===== config.mk =====
export PLATFORM = asap7
export DESIGN_NAME = hazard_scoreboard
export DESIGN_NICKNAME = d
export VERILOG_FILES = /design/src/rtl/hazard_pkg.sv /design/src/rtl/pending_scoreboard.sv /design/src/rtl/hazard_scoreboard.sv
export SDC_FILE = /design/constraint.sdc
export NUM_CORES = 1
export LEC_CHECK = 0
export BUFFER_PORTS_ARGS = -buffer_cell BUFx2_ASAP7_75t_R
export CAP_MARGIN = 20
export CORE_MARGIN = 1
export CORE_UTILIZATION = 49
export CORNER = BC
export CTS_CLUSTER_SIZE = 25
export DETAILED_ROUTE_END_ITERATION = 16
export HOLD_SLACK_MARGIN = 5.0
export PLACE_DENSITY = 0.78
export SLEW_MARGIN = 25
export SYNTH_ARGS = -nofsm -noshare
export SYNTH_HDL_FRONTEND = slang
export SYNTH_SLANG_ARGS = --single-unit

===== constraint.sdc =====
# times in ps, capacitances in fF
create_clock -name clk -period 1190 [get_ports clk]
set_input_delay 59.5 -clock clk [delete_from_list [all_inputs] [get_ports clk]]
set_output_delay 59.5 -clock clk [all_outputs]
set_load 2 [all_outputs]

===== src/rtl/hazard_pkg.sv =====
// hazard_pkg: shared types and constants for the pipeline hazard controller.
package hazard_pkg;
  typedef enum logic [1:0] {
    FWD_NONE = 2'b00,
    FWD_MEM  = 2'b01,
    FWD_WB   = 2'b10
  } fwd_sel_e;
  // Upstream decode uses these to derive d_long (loads, mul/div in OP).
  localparam logic [6:0] OPCODE_LOAD   = 7'b0000011;
  localparam logic [6:0] OPCODE_STORE  = 7'b0100011;
  localparam logic [6:0] OPCODE_OP     = 7'b0110011;
  localparam logic [6:0] OPCODE_OP_IMM = 7'b0010011;
  localparam logic [6:0] OPCODE_BRANCH = 7'b1100011;
  localparam logic [6:0] OPCODE_JAL    = 7'b1101111;
  localparam logic [6:0] OPCODE_JALR   = 7'b1100111;
endpackage


===== src/rtl/pending_scoreboard.sv =====
// pending_scoreboard: per-register pending-write bits, outstanding count and sticky error.
module pending_scoreboard #(
  parameter int NREGS = 32,
  parameter int RWIDTH = $clog2(NREGS),
  parameter int MAX_OUTSTANDING = 4,
  parameter int CNT_W = $clog2(MAX_OUTSTANDING + 1)
) (
  input  logic              clk,
  input  logic              reset,
  input  logic              set_i,
  input  logic [RWIDTH-1:0] set_rd_i,
  input  logic              lc_valid_i,
  input  logic [RWIDTH-1:0] lc_rd_i,
  output logic [NREGS-1:0]  sb_eff_o,
  output logic              clr_o,
  output logic [CNT_W-1:0]  pending_cnt_o,
  output logic              sb_err_o
);
  logic [NREGS-1:0] sb_q, sb_d;
  logic [CNT_W-1:0] cnt_q, cnt_d;
  logic err_q, err_d, hit, set_v;
  // A set and a clear on the same register cancel: the bit stays 1 and the count holds.
  always_comb begin
    hit = sb_q[lc_rd_i];
    set_v = set_i && set_rd_i != '0;
    clr_o = lc_valid_i && lc_rd_i != '0 && hit;
    sb_eff_o = sb_q & ~(NREGS'(clr_o) << lc_rd_i);
    sb_d = sb_eff_o | (NREGS'(set_v) << set_rd_i);
    cnt_d = cnt_q + CNT_W'(set_v) - CNT_W'(clr_o);
    err_d = err_q || (lc_valid_i && lc_rd_i != '0 && !hit);
  end
  always_ff @(posedge clk) begin
    if (reset) begin
      sb_q <= '0;
      cnt_q <= '0;
      err_q <= 1'b0;
    end else begin
      sb_q <= sb_d;
      cnt_q <= cnt_d;
      err_q <= err_d;
    end
  end
  assign pending_cnt_o = cnt_q;
  assign sb_err_o = err_q;
endmodule


===== src/rtl/hazard_scoreboard.sv =====
// hazard_scoreboard: scoreboard-based stall/flush control, EX forwarding and stall counter.
module hazard_scoreboard
  import hazard_pkg::*;
#(
  parameter int NREGS = 32,
  parameter int RWIDTH = $clog2(NREGS),
  parameter int MAX_OUTSTANDING = 4,
  parameter int CNT_W = $clog2(MAX_OUTSTANDING + 1),
  parameter int PERF_W = 32
) (
  input  logic              clk,
  input  logic              reset,
  input  logic              d_valid,
  input  logic [RWIDTH-1:0] d_rs1,
  input  logic [RWIDTH-1:0] d_rs2,
  input  logic              d_uses_rs1,
  input  logic              d_uses_rs2,
  input  logic [RWIDTH-1:0] d_rd,
  input  logic              d_regwren,
  input  logic              d_long,
  input  logic [RWIDTH-1:0] e_rs1,
  input  logic [RWIDTH-1:0] e_rs2,
  input  logic [RWIDTH-1:0] m_rd,
  input  logic [RWIDTH-1:0] w_rd,
  input  logic              m_regwren,
  input  logic              w_regwren,
  input  logic              lc_valid,
  input  logic [RWIDTH-1:0] lc_rd,
  input  logic              e_redirect,
  input  logic              mem_busy,
  output logic              stall_if,
  output logic              ifid_wren,
  output logic              ifid_flush,
  output logic              idex_flush,
  output logic              pipe_hold,
  output logic [1:0]        rs1_sel,
  output logic [1:0]        rs2_sel,
  output logic [CNT_W-1:0]  pending_cnt,
  output logic              sb_err,
  output logic [PERF_W-1:0] stall_cycles
);
  logic [NREGS-1:0] sb_eff;
  logic [PERF_W-1:0] perf_q, perf_d;
  logic clr, raw, waw, full, stall_d, issue;
  fwd_sel_e fwd1, fwd2;
  pending_scoreboard #(.NREGS(NREGS), .RWIDTH(RWIDTH), .MAX_OUTSTANDING(MAX_OUTSTANDING), .CNT_W(CNT_W)) u_sb (
    .clk(clk), .reset(reset),
    .set_i(issue && d_long && d_regwren), .set_rd_i(d_rd),
    .lc_valid_i(lc_valid), .lc_rd_i(lc_rd),
    .sb_eff_o(sb_eff), .clr_o(clr), .pending_cnt_o(pending_cnt), .sb_err_o(sb_err)
  );
  always_comb begin
    raw = (d_uses_rs1 && d_rs1 != '0 && sb_eff[d_rs1]) || (d_uses_rs2 && d_rs2 != '0 && sb_eff[d_rs2]);
    waw = d_regwren && d_rd != '0 && sb_eff[d_rd];
    full = d_long && (pending_cnt - CNT_W'(clr)) == CNT_W'(MAX_OUTSTANDING);
    stall_d = d_valid && (raw || waw || full);
    issue = d_valid && !mem_busy && !e_redirect && !stall_d;
    // mem_busy freezes everything, a redirect beats a decode stall.
    stall_if = mem_busy || (!e_redirect && stall_d);
    ifid_wren = !mem_busy && (e_redirect || !stall_d);
    ifid_flush = !mem_busy && e_redirect;
    idex_flush = !mem_busy && (e_redirect || stall_d);
    pipe_hold = mem_busy;
    fwd1 = (m_regwren && m_rd != '0 && m_rd == e_rs1) ? FWD_MEM :
           (w_regwren && w_rd != '0 && w_rd == e_rs1) ? FWD_WB : FWD_NONE;
    fwd2 = (m_regwren && m_rd != '0 && m_rd == e_rs2) ? FWD_MEM :
           (w_regwren && w_rd != '0 && w_rd == e_rs2) ? FWD_WB : FWD_NONE;
    rs1_sel = fwd1;
    rs2_sel = fwd2;
    perf_d = (stall_d && !e_redirect && !mem_busy && perf_q != '1) ? perf_q + PERF_W'(1) : perf_q;
  end
  always_ff @(posedge clk) begin
    if (reset) perf_q <= '0;
    else perf_q <= perf_d;
  end
  assign stall_cycles = perf_q;
endmodule


# Yosys cells after proc, flatten, opt, wreduce, memory -nomap -nowiden
# Cells that the tools add are included.
# op_classes
add_sub_neg	4
order_cmp	4
n_eq_ne	6
shift	2
n_mux	12
bitwise	3
n_reduce_logical	46
# ops
operator	n
left shift 1 x 5 -> 32 bit	2
adder 32 x 1 -> 32 bit (second input constant)	1
AND 32 bit	1
inequality test 32 bit (second input constant)	1
inverter 32 bit	1
bitwise OR 32 bit	1
nonzero test 5 bit	6
logical AND 1 bit	29
< comparator 5 x 6 -> 1 bit (second input constant)	4
binary-select mux 1 bit (select 5 bit)	4
equality test 5 bit	4
2-to-1 mux 2 bit	4
logical OR 1 bit	7
subtractor 3 x 1 -> 3 bit	2
zero test 1 bit	4
2-to-1 mux 1 bit	4
adder 3 x 1 -> 3 bit	1
equality test 3 bit (second input constant)	1
# totals
regBits	68
inputBits	52
output_inout_bits	45
elab_cells	81

# Depth between registers and ports, before layout
# Gate-level depths: netlist of the first run.
# depth
ltp_word	20
ltp_mapped	20
mapped_depth_nobuf	17

# Cells and area by module
# A second synthesis of the first run with hierarchy kept.
# unflattened
cells_unflattened	772
area_unflattened_um2	86.707
# by_module_without_submodules
mod	n_inst	cells_each	area_each_um2	seq_area_each_um2
hazard_scoreboard	1	436	47.983	9.331
pending_scoreboard	1	336	38.724	10.206

# Least setup slack after synthesis of the first run
# Ideal clock, no wire load.
# synth_path
path_kind	input -> register
startpoint	input lc_rd[1]
endpoint	register u_sb.cnt_q[2] (netlist: u_sb.pending_cnt_o[2])
setup_ps	15.0
arrival_ps	447.7
t_required_ps	1175.0
slack_ps	727.3
cell_stages	20
n_path_buf	3
cell_sequence	BUFx3 NAND2x1 OA211x2 OA211x2 OR4x1 BUFx2 BUFx2 AND3x1 OA33x2 AO31x2 AND5x1 AO221x1 OA211x2 NAND2x1 OR3x1 INVx1 FAx1 XNOR2x2 XNOR2x2 AND2x2
# synth_between
elab_chain_len	20
word_cells_on_any_way	31
classes_between	add/sub: 3; eq/ne: 1; shift: 1; mux: 8; bitwise: 2; reduce/logical: 16
# synth_lines
item	line	source
from (decl)	hazard_scoreboard.sv:28	input logic [RWIDTH-1:0] lc_rd,
binary-select mux 1 bit (select 5 bit) or nonzero test 5 bit (tied branches)	pending_scoreboard.sv:24, pending_scoreboard.sv:26	
2-to-1 mux 1 bit (implied by the code) or logical AND 1 bit (tied branches)	pending_scoreboard.sv:24, pending_scoreboard.sv:26	
logical AND 1 bit	pending_scoreboard.sv:26	clr_o = lc_valid_i && lc_rd_i != '0 && hit;
left shift 1 x 5 -> 32 bit	pending_scoreboard.sv:27	sb_eff_o = sb_q & ~(NREGS'(clr_o) << lc_rd_i);
inverter 32 bit	pending_scoreboard.sv:27	
AND 32 bit	pending_scoreboard.sv:27	
binary-select mux 1 bit (select 5 bit)	hazard_scoreboard.sv:53	raw = (d_uses_rs1 && d_rs1 != '0 && sb_eff[d_rs1]) || (d_uses_rs2 && d_rs2 != '0 && sb_eff[d_rs2]);
2-to-1 mux 1 bit (implied by the code)	hazard_scoreboard.sv:53	
(+2 left out)	--	
logical OR 1 bit (2 in series)	hazard_scoreboard.sv:56	stall_d = d_valid && (raw || waw || full);
logical AND 1 bit	hazard_scoreboard.sv:56	
zero test 1 bit	hazard_scoreboard.sv:57	issue = d_valid && !mem_busy && !e_redirect && !stall_d;
logical AND 1 bit	hazard_scoreboard.sv:57	
logical AND 1 bit (2 in series)	hazard_scoreboard.sv:48	.set_i(issue && d_long && d_regwren), .set_rd_i(d_rd),
logical AND 1 bit	pending_scoreboard.sv:25	set_v = set_i && set_rd_i != '0;
adder 3 x 1 -> 3 bit	pending_scoreboard.sv:29	cnt_d = cnt_q + CNT_W'(set_v) - CNT_W'(clr_o);
subtractor 3 x 1 -> 3 bit (*)	pending_scoreboard.sv:29	
to (signal assigned)	pending_scoreboard.sv:39	cnt_q <= cnt_d;
to (decl)	pending_scoreboard.sv:20	logic [CNT_W-1:0] cnt_q, cnt_d;
# Mark *: on every way between the ends. The rest lies on a longest branch, timed or not. The select of a mux whose other input is x is not followed.
# A chain may end at the register's enable or synchronous reset.

# Worst setup path after layout of the first run
# layout_path
startpoint	input lc_rd[0]
endpoint	output idex_flush
# layout_between
elab_chain_len	15
word_cells_on_any_way	26
classes_between	add/sub: 1; eq/ne: 1; shift: 1; mux: 8; bitwise: 2; reduce/logical: 13
# layout_lines
item	line	source
binary-select mux 1 bit (select 5 bit) or nonzero test 5 bit (tied branches)	pending_scoreboard.sv:24, pending_scoreboard.sv:26	
2-to-1 mux 1 bit (implied by the code) or logical AND 1 bit (tied branches)	pending_scoreboard.sv:24, pending_scoreboard.sv:26	
logical AND 1 bit	pending_scoreboard.sv:26	
left shift 1 x 5 -> 32 bit	pending_scoreboard.sv:27	
inverter 32 bit	pending_scoreboard.sv:27	
AND 32 bit	pending_scoreboard.sv:27	
binary-select mux 1 bit (select 5 bit)	hazard_scoreboard.sv:53	
2-to-1 mux 1 bit (implied by the code)	hazard_scoreboard.sv:53	
logical AND 1 bit	hazard_scoreboard.sv:53	
logical OR 1 bit	hazard_scoreboard.sv:53	
logical OR 1 bit	hazard_scoreboard.sv:56	
logical OR 1 bit (*)	hazard_scoreboard.sv:56	
logical AND 1 bit (*)	hazard_scoreboard.sv:56	
logical OR 1 bit (*)	hazard_scoreboard.sv:62	idex_flush = !mem_busy && (e_redirect || stall_d);
logical AND 1 bit (*)	hazard_scoreboard.sv:62	
to (decl)	hazard_scoreboard.sv:34	output logic idex_flush,
# Marks and branches as above.

==> metrics, run 1 <==
number of global-route vias before repair around 6.3k; Netlist cell types 41; worst reg2reg path depth 13; outcome finished clean; post_cts resized 0; CP Launch Type input port; global-route wire length before repair 3240 µm; I/O pin total just under 100; Synth top area share 0.239; Area contributors post-synth DFFHQNx1 24%, OA211x2 6.6%, OAI21x1 5.6%; Skew-Pair Late Insertion Delay between 40 and 50 ps; routability cong. 0.663; number of synthesized register bits 67; RSZ-0062 raised after global routing false; Via density 8.43; Final Hold Slack ~40 ps; Peak Freq ~1700 MHz; register area share after synthesis 0.239; Pwr per Cell Area between 2000 and 2500 nW/µm²; Post-route DRC 0; Synth Net Count roughly 740; WP data required 1131 ps; core area 163 µm²; clock sink count between 60 and 70; Hold Crit Depth 1; # nets final between 800 and 900; Area Growth Syn to Fin 11.0%; worst path arrival time 523 ps; CTS clock-pin slew for the worst setup and hold paths 18 ps; Lkg Pwr 56.8 nW; deepest clock path buffer count 2; syn avg cell area 0.119 µm²; Synth warnings 1; TritonCTS Buffers 9; I/O Buffers 96; top-count cell post-synth INVx1; Layout Utilization 0.557; Sum Neg Setup Slack 0 ps; CTS tree built; Fin. Hold Viols 0; clock root cell BUFx4; synthesized area about 82 µm²; WL/cell 2.51 µm; chip width 14.9 µm; Yosys top cell by area DFFHQNx1; post-route antenna net violation count 0; CP Capture Type output pin; crit path kind in2out; ANT cells 0; Post-synth top cells 82 x INVx1, 67 x DFFHQNx1, 50 x OR3x1; actual slew at the worst max-slew pin 208 ps; Detailed Route Iter0 Violations 260; layout cell share with drive strength beyond 1 0.369; Synth Flop Type DFFHQNx1; FP Rows 47; DIE HEIGHT between 10 and 15 µm; Overflow after GRT 0; max cap viols 0; Post CTS Setup Buffer Count 0; slack of the worst reg-to-reg path 646 ps; Setup violations, final 0; Post-synth ARST share 0; final worst-path cycle share 0.490; Routed WL roughly 2100 µm; Slew headroom 0.349; Max Clock Skew 3.15 ps; Crit Path Max Fanout 21; # H-tree levels 3; pin count of the biggest net entering global routing 60; min-delay worst type reg2reg; DR pass1 iterations 6; worst vdd ir 0.792 mV; Slew Limit Fails 0; initial core utilization 0.502; Period minus WS final 583 ps; DIE AREA between 200 and 250 µm²; Post-DP HPWL 1640 µm; Hold Buf Count CTS 0; routed via count 7,176; GRT Util Overall 0.113; Post-Syn Instances 686
## worst paths after layout
kind,from,end
max,lc_rd[0],idex_flush
min,stall_cycles[31],stall_cycles[31]
max reg2reg,u_sb.sb_q[26],stall_cycles[5]
min reg2reg,stall_cycles[31],stall_cycles[31]
## cell usage in the layout, fill, tap and decap left out, drive strengths merged
cell,count
AO22,2
OA22,5
AOI211,12
AO32,9
NOR2,16
AND4,14
AOI22,1
OR4,22
AND3,35
DFFHQN,67
AOI221,2
BUF,111
OR5,1
AND2,25
AO221,10
INV,84
OA31,1
OAI21,39
AO33,1
NAND2,43
OAI22,19
OA21,16
AND5,4
AO31,9
AO211,3
XNOR2,25
NOR3,1
OR2,24
FA,1
OA211,46
AOI21,11
OR3,53
AO21,40
OA33,4
OA221,1
## metal layers
metal  up-vias  routed length (µm)  GRT usage  part of all wire
M7           -                   0          0                 0
M6           0                   5          0            0.0023
M5           6                  87     0.0318             0.041
M4          94                 316     0.0390              0.15
M3         662                1030      0.221              0.48
M2        3782                 705      0.261              0.33
M1        2632                   -          -                 -
## stage by stage
step,instances,setup WS [ps],total power [mW],cell area [µm²]
2_1_floorplan,686,727,0.127,81.8
3_3_place_gp,834,594,0.134,88.0
3_5_place_dp,834,587,0.135,88.0
4_1_cts,849,614,0.220,90.4
5_1_grt,851,597,0.225,90.8
6_report,851,607,0.221,90.8
## sequential cells by signal, summed over array words and instances, names as in the netlist
signal              flops
stall_cycles           32
u_sb.sb_q              31
u_sb.pending_cnt_o      3
u_sb.sb_err_o           1
## final cells by class
| cell class | count | area, µm² |
|---|---|---|
| Inverter | 82 | 3.59 |
| Multi-Input combinational cell | 495 | 55.1 |
| Clock inverter | 2 | 0.219 |
| Sequential cell | 67 | 19.5 |
| Clock buffer | 13 | 2.26 |
| Tap cell | 94 | 2.74 |
| Fill cell | 859 | 72.3 |
| Timing Repair Buffer | 98 | 7.35 |
## where the power goes
group | leakage, nW | switching (mW) | total (mW) | internal (mW)
logic | 43.5 | 0.0260 | 0.0456 | 0.0196
clock network | 2.23 | 0.0351 | 0.0881 | 0.0530
registers | 11.0 | 0.000986 | 0.0869 | 0.0859
## kinds of logic after synthesis
kind of cell,Yosys count,share of synthesized area
XOR/XNOR,25,0.0490
AO/OA/AOI/OAI,231,0.358
buffers and inverters,124,0.0877
adder cells (fa/ha/maj),1,0.00250
AND/OR/NAND/NOR,238,0.264
flip-flops,67,0.239
## worst max-delay path, cell delays in order
cell	delay [ps]
BUFx2	25
INVx1	35
OA211x2	41
OA211x2	22
OR4x1	63
AND4x1	65
AO21x1	40
OA221x2	29
OA31x2	16
AO221x1	22
OA211x2	31
NAND2x1	19
AO21x1	17
AND2x2	14
BUFx2	14
Power figures use the tool's default switching activity.
==> inputs of run 2 (changes only) <==
Settings changed: PLACE_DENSITY 0.78 to 0.8.
Clock period 1190 ps to 472 ps, I/O delays scaled along.
==> metrics, run 2 (synthesis gave the netlist of run 1 again) <==
global-route wire length before repair 3390 µm; GR Util M2 0.260; Skew-Pair Late Insertion Delay 49 ps; CTS clock-pin slew for the worst setup and hold paths 19 ps; Hold Startpoint d_rd[4]; gr busiest metal M2; Fill cells 841; ANT cells 0; worst path arrival time between 400 and 500 ps; Setup violations, final 0; CP Launch Type flip-flop; Max Clock Skew 3.47 ps; FP Rows 47; deepest clock path buffer count 2; initial core utilization 0.502; pin count of the biggest net entering global routing 40; # nets final 824; TritonCTS Buffers 9; Routed WL 2200 µm; Sum Neg Setup Slack 0 ps; min-delay worst type in2reg; post_cts resized 0; M4 Usage GRT 0.0428; Peak Freq 2180 MHz; slack of the worst reg-to-reg path between 15 and 20 ps; DIE HEIGHT approximately 15 µm; # H-tree levels 3; Post-route DRC 0; sequential cell area 19.5 µm²; DIE AREA 223 µm²; Crit Path Max Fanout 14; post-route antenna net violation count 0; Lkg Pwr roughly 59 nW; Pwr per Cell Area ~5900 nW/µm²; Multi-input gate area 55.1 µm²; Period minus WS final 458 ps; Hold Crit Depth 3; Final Hold Slack 8.96 ps; WP data required approximately 450 ps; final worst-path cycle share 0.970; Post CTS Setup Buffer Count 0; commonest non-fill, non-tap cell in the layout BUFx2; Reg2Reg Launch Point stall_cycles[0]; I/O Buffers 96; Post-DP HPWL 1740 µm; worst reg2reg path depth 14; Fin. Hold Viols 0; Worst R2R End stall_cycles[13]; Via density 8.39; commonest non-fill, non-tap cells in the layout 96 x BUFx2, 82 x INVx1, 67 x DFFHQNx1, 50 x OR3x1, 46 x OA211x2; WL/cell 2.52 µm; DR pass1 iterations 4; actual slew at the worst max-slew pin 132 ps; GRT Util Overall 0.118; number of global-route vias before repair 6,663; max cap viols 0; core area roughly 160 µm²; routability cong. slightly below 0.7; worst vdd ir 1.72 mV; outcome finished clean; Area Growth Syn to Fin 13.1%; CTS tree built; clock sink count 67; clock root cell BUFx4; chip width 14.9 µm; CP Capture Type output pin; Slew Limit Fails 0; Hold Buf Count CTS 0; Slew headroom 0.588; max reg flops 32; routed via count roughly 7.3k; Overflow after GRT 0; M3 Use GR 0.232; crit path kind reg2out; I/O pin total 97; layout cell share with drive strength beyond 1 0.384; RSZ-0062 raised after global routing false; Hold Path Sink u_sb.sb_q[6]; Detailed Route Iter0 Violations 346
run 2: cell count changes in the layout (fill, tap and decap cells not counted), sizes merged:
cell,before,now
CKINVDC,0,1
INV,84,86
BUF,111,127
run 2: worst max-delay path: stages, from the launching register on:
cell	delay [ps]
DFFHQNx1	54
NAND2x1	9
OA211x2	27
OA21x2	17
OR4x1	30
BUFx3	27
AND2x2	24
AO21x1	23
OA33x2	31
AND5x1	20
AO221x1	23
OA211x2	31
NAND2x1	18
AO21x1	17
AND2x2	14
BUFx2	15
run 2: per-layer routing:
metal / vias to the layer above / part of all wire / routed length (µm)
M6: 0 / 0.0023 / 5
M5: 6 / 0.047 / 103
M1: 2669 / - / -
M4: 124 / 0.16 / 356
M3: 740 / 0.48 / 1050
M7: - / 0 / 0
M2: 3763 / 0.31 / 682
run 2: area by class of cell:
| cell class | count | area share |
|---|---|---|
| well taps | 94 | 0.0296 |
| repair buffers | 116 | 0.0971 |
| inverters | 82 | 0.0388 |
| clock buffers | 11 | 0.0194 |
| clock inverters | 5 | 0.00835 |
| multi-input cells | 495 | 0.596 |
| flip-flops and latches | 67 | 0.211 |
run 2: worst max path at each step:
stage                       startpoint  cells past startpoint  slack [ps]                     to
after floorplan               lc_rd[1]                     20          45  u_sb.pending_cnt_o[2]
after global placement        lc_rd[1]                     20          10  u_sb.pending_cnt_o[2]
after detailed placement      lc_rd[1]                     20           5  u_sb.pending_cnt_o[2]
after CTS                 u_sb.sb_q[3]                     15          21             idex_flush
after global routing      u_sb.sb_q[3]                     15           7             idex_flush
final                     u_sb.sb_q[3]                     15          14             idex_flush
run 2: per-stage QoR:
step	cells	setup slack [ps]	area, µm²	power, mW	util
2_1_floorplan	686	45.2	81.8	0.319	-
3_3_place_gp	854	9.91	89.9	0.343	0.551
3_5_place_dp	854	5.47	89.9	0.345	0.551
4_1_cts	870	21.0	92.5	0.546	0.567
5_1_grt	870	6.84	92.5	0.558	0.567
6_report	870	13.9	92.5	0.547	0.567
run 2: power breakdown:
| part | total, mW | leakage [nW] | switching, mW | internal [mW] |
|---|---|---|---|---|
| Clock | 0.209 | 2.07 | 0.0981 | 0.111 |
| Sequential | 0.219 | 11.0 | 0.00263 | 0.216 |
| Combinational | 0.119 | 45.8 | 0.0671 | 0.0516 |
| Total | 0.547 | 58.9 | 0.168 | 0.379 |
==> inputs of run 3 (changes only) <==
Settings changed: ABC_AREA from default to 1.
==> metrics, run 3 <==
outcome finished clean; WL/cell 2.05 µm; Crit Path Max Fanout 6; initial core utilization 0.498; worst vdd ir 1.96 mV; Reg2Reg Launch Point u_sb.sb_q[22]; commonest non-fill, non-tap cells in the layout 121 x AOI21x1, 113 x NAND2x1, 107 x INVx1, 99 x BUFx2, 81 x NOR2x1; RSZ-0062 raised after global routing false; Max Clock Skew 3.25 ps; Lkg Pwr 61.7 nW; actual slew at the worst max-slew pin 104 ps; max cap viols 0; Setup violations, final 0; Area contributors post-synth DFFHQNx1 21%, AOI21x1 15%, NAND2x1 11%; global-route wire length before repair 3090 µm; pin count of the biggest net entering global routing 54; Post-synth ARST share 0; ANT cells 0; crit path kind reg2out; # nets final 922; top-count cell post-synth AOI21x1; Post CTS Setup Buffer Count 0; CTS tree built; slack of the worst reg-to-reg path between 20 and 25 ps; I/O pin total 97; CP Capture Type output pin; logic gate share of total power 0.227; Worst R2R End stall_cycles[6]; final worst-path cycle share 0.969; Yosys top cell by area DFFHQNx1; Synth Flop Type DFFHQNx1; Clock power frac 0.360; Post-Syn Instances ~780; Net Sw Power 0.157 mW; FP Rows 50; CP Launch Type flip-flop; WP data required between 400 and 500 ps; Synth Net Count 832; layout cell share with drive strength beyond 1 0.244; commonest non-fill, non-tap cell in the layout AOI21x1; number of global-route vias before repair between 6k and 7k; Sum Neg Setup Slack 0 ps; Fin. Hold Viols 0; Crit. path cell count 22; DIE HEIGHT ~16 µm; max reg flops 32; register area share after synthesis 0.214; Pwr per Cell Area 5140 nW/µm²; worst reg2reg path depth 24; # H-tree levels 3; Slew Limit Fails 0; CP bufs+invs 3; clock root cell BUFx4; Final Hold Slack 5.73 ps; Netlist cell types 38; worst path arrival time 434 ps; syn avg cell area 0.117 µm²; DR pass1 iterations 4; post-route antenna net violation count 0; Pint 0.370 mW; GRT Util Overall 0.0982; Synth warnings 1; Post-route DRC 0; Synth top area share 0.214; synthesized area 91.5 µm²; Peak Freq between 2000 and 2500 MHz; CP endpoint stall_if; Worst path slowest cell DFFHQNx1; most frequent cell on the critical path NOR2x1; number of synthesized register bits 67; Critical Path Start u_sb.sb_q[22]; deepest clock path buffer count 2; I/O Buffers between 90 and 100; Skew-Pair Late Insertion Delay ~47 ps; Placement Cell Area 99.6 µm²; TritonCTS Buffers 9; Crit path largest cell delay 53 ps; routability cong. 0.603; final instance area between 100 and 150 µm²; CP cell instances NOR2x1 > OAI21x1 > AOI21x1 > NOR2x1 > AOI21x1 > OAI21x1 > INVx3 > NAND2x1 > NOR2x1 > AOI21x1 > AND2x2 > NOR2x1 > NAND2x1 > AOI21x1 > AOI21x1 > NAND2x1 > NAND2x1 > OAI21x1 > NOR2x1 > NOR2x1 > INVx1 > BUFx2; Overflow after GRT 0; Worst path top cell family by delay simple AND/OR/NAND/NOR gates; Area Growth Syn to Fin 11.9%; total power 0.526 mW; routed via count ~6.8k; Slew headroom 0.674; Detailed Route Iter0 Violations roughly 110; Routed WL 1990 µm; Fill cells slightly below 1k; Post-synth top cells 121 x AOI21x1, 113 x NAND2x1, 107 x INVx1; chip width 15.7 µm; min-delay worst type in2reg; Post-DP HPWL around 1600 µm; DIE AREA 245 µm²; Via density about 7.0; Layout Utilization 0.557; sw frac 0.298; clock sink count 67; core area 184 µm²; Period minus WS final around 460 ps; sequential share of power 0.412; CTS clock-pin slew for the worst setup and hold paths 17 ps
-- run 3: cell types whose count changed after synthesis, moves of 14 or more --
cell	delta
AND3x1	-14
AO21x1	-21
AOI21x1	+110
BUFx2	-16
INVx1	+25
NAND2x1	+70
NAND3x1	+39
NOR2x1	+65
OA211x2	-46
OAI21x1	+28
OR2x2	-24
OR3x1	-49
OR4x1	-19
XOR2x2	+31
-- run 3: layout make-up --
cell class,count,area [µm²],share of cell area
Clock buffer,14,1.97,0.0192
Inverter,112,5.04,0.0493
Sequential cell,67,19.5,0.191
Timing Repair Buffer,111,8.94,0.0873
Clock inverter,2,0.146,0.00142
Multi-Input combinational cell,568,63.8,0.624
Tap cell,100,2.92,0.0285
-- run 3: cell families (layout without fill, tap and decap cells) --
kind of cell	Yosys count	in the layout	share of synthesized area
AO/OA/AOI/OAI	224	224	0.285
XOR/XNOR	46	46	0.0806
adder cells (fa/ha/maj)	1	1	0.00223
buffers and inverters	144	239	0.0888
flip-flops	67	67	0.214
AND/OR/NAND/NOR	297	297	0.330
-- run 3: layer usage --
layer	global-route usage	routed length, µm
M2	0.226	753
M3	0.200	966
M4	0.0291	195
M5	0.0204	76
M6	0	0
M7	0	0
-- run 3: worst min-delay path by stage --
stage / endpoint / start / cells after the start / slack, ps
after floorplan: u_sb.sb_err_o / u_sb.sb_err_o / 1 / 35
after global placement: u_sb.sb_err_o / u_sb.sb_err_o / 1 / 37
after detailed placement: stall_cycles[31] / stall_cycles[31] / 1 / 36
after CTS: u_sb.sb_err_o / lc_valid / 5 / 15
after global routing: stall_cycles[11] / reset / 3 / 6
final: stall_cycles[11] / reset / 3 / 6
-- run 3: what timing repair did --
| item | 4_1_cts | 5_1_grt |
|---|---|---|
| hold endpoints to repair | 0 | 5 |
| resized for setup | 0 | 0 |
| setup endpoints to repair | 0 | 0 |
| hold buffers | 0 | 1 |
-- run 3: stage by stage --
step	cells	worst slack, ps
global route	974	3.27
floorplan	779	62.3
CTS	971	18.8
finish	974	14.9
global placement	955	13.6
detailed placement	955	10.6
-- run 3: power groups by stage --
stage	combinational [mW]	sequential, mW	clock, mW
floorplan	0.0954	0.225	0
global placement	0.117	0.225	0
detailed placement	0.117	0.225	0
CTS	0.118	0.217	0.191
global route	0.124	0.217	0.197
finish	0.120	0.217	0.190
-- run 3: worst reg2reg max path: cells and delay by family (launching register included) --
kind	cells	stage delay [ps]
AO/OA/AOI/OAI	9	140
AND/OR/NAND/NOR	12	187
flip-flops	1	53
buffers and inverters	3	60
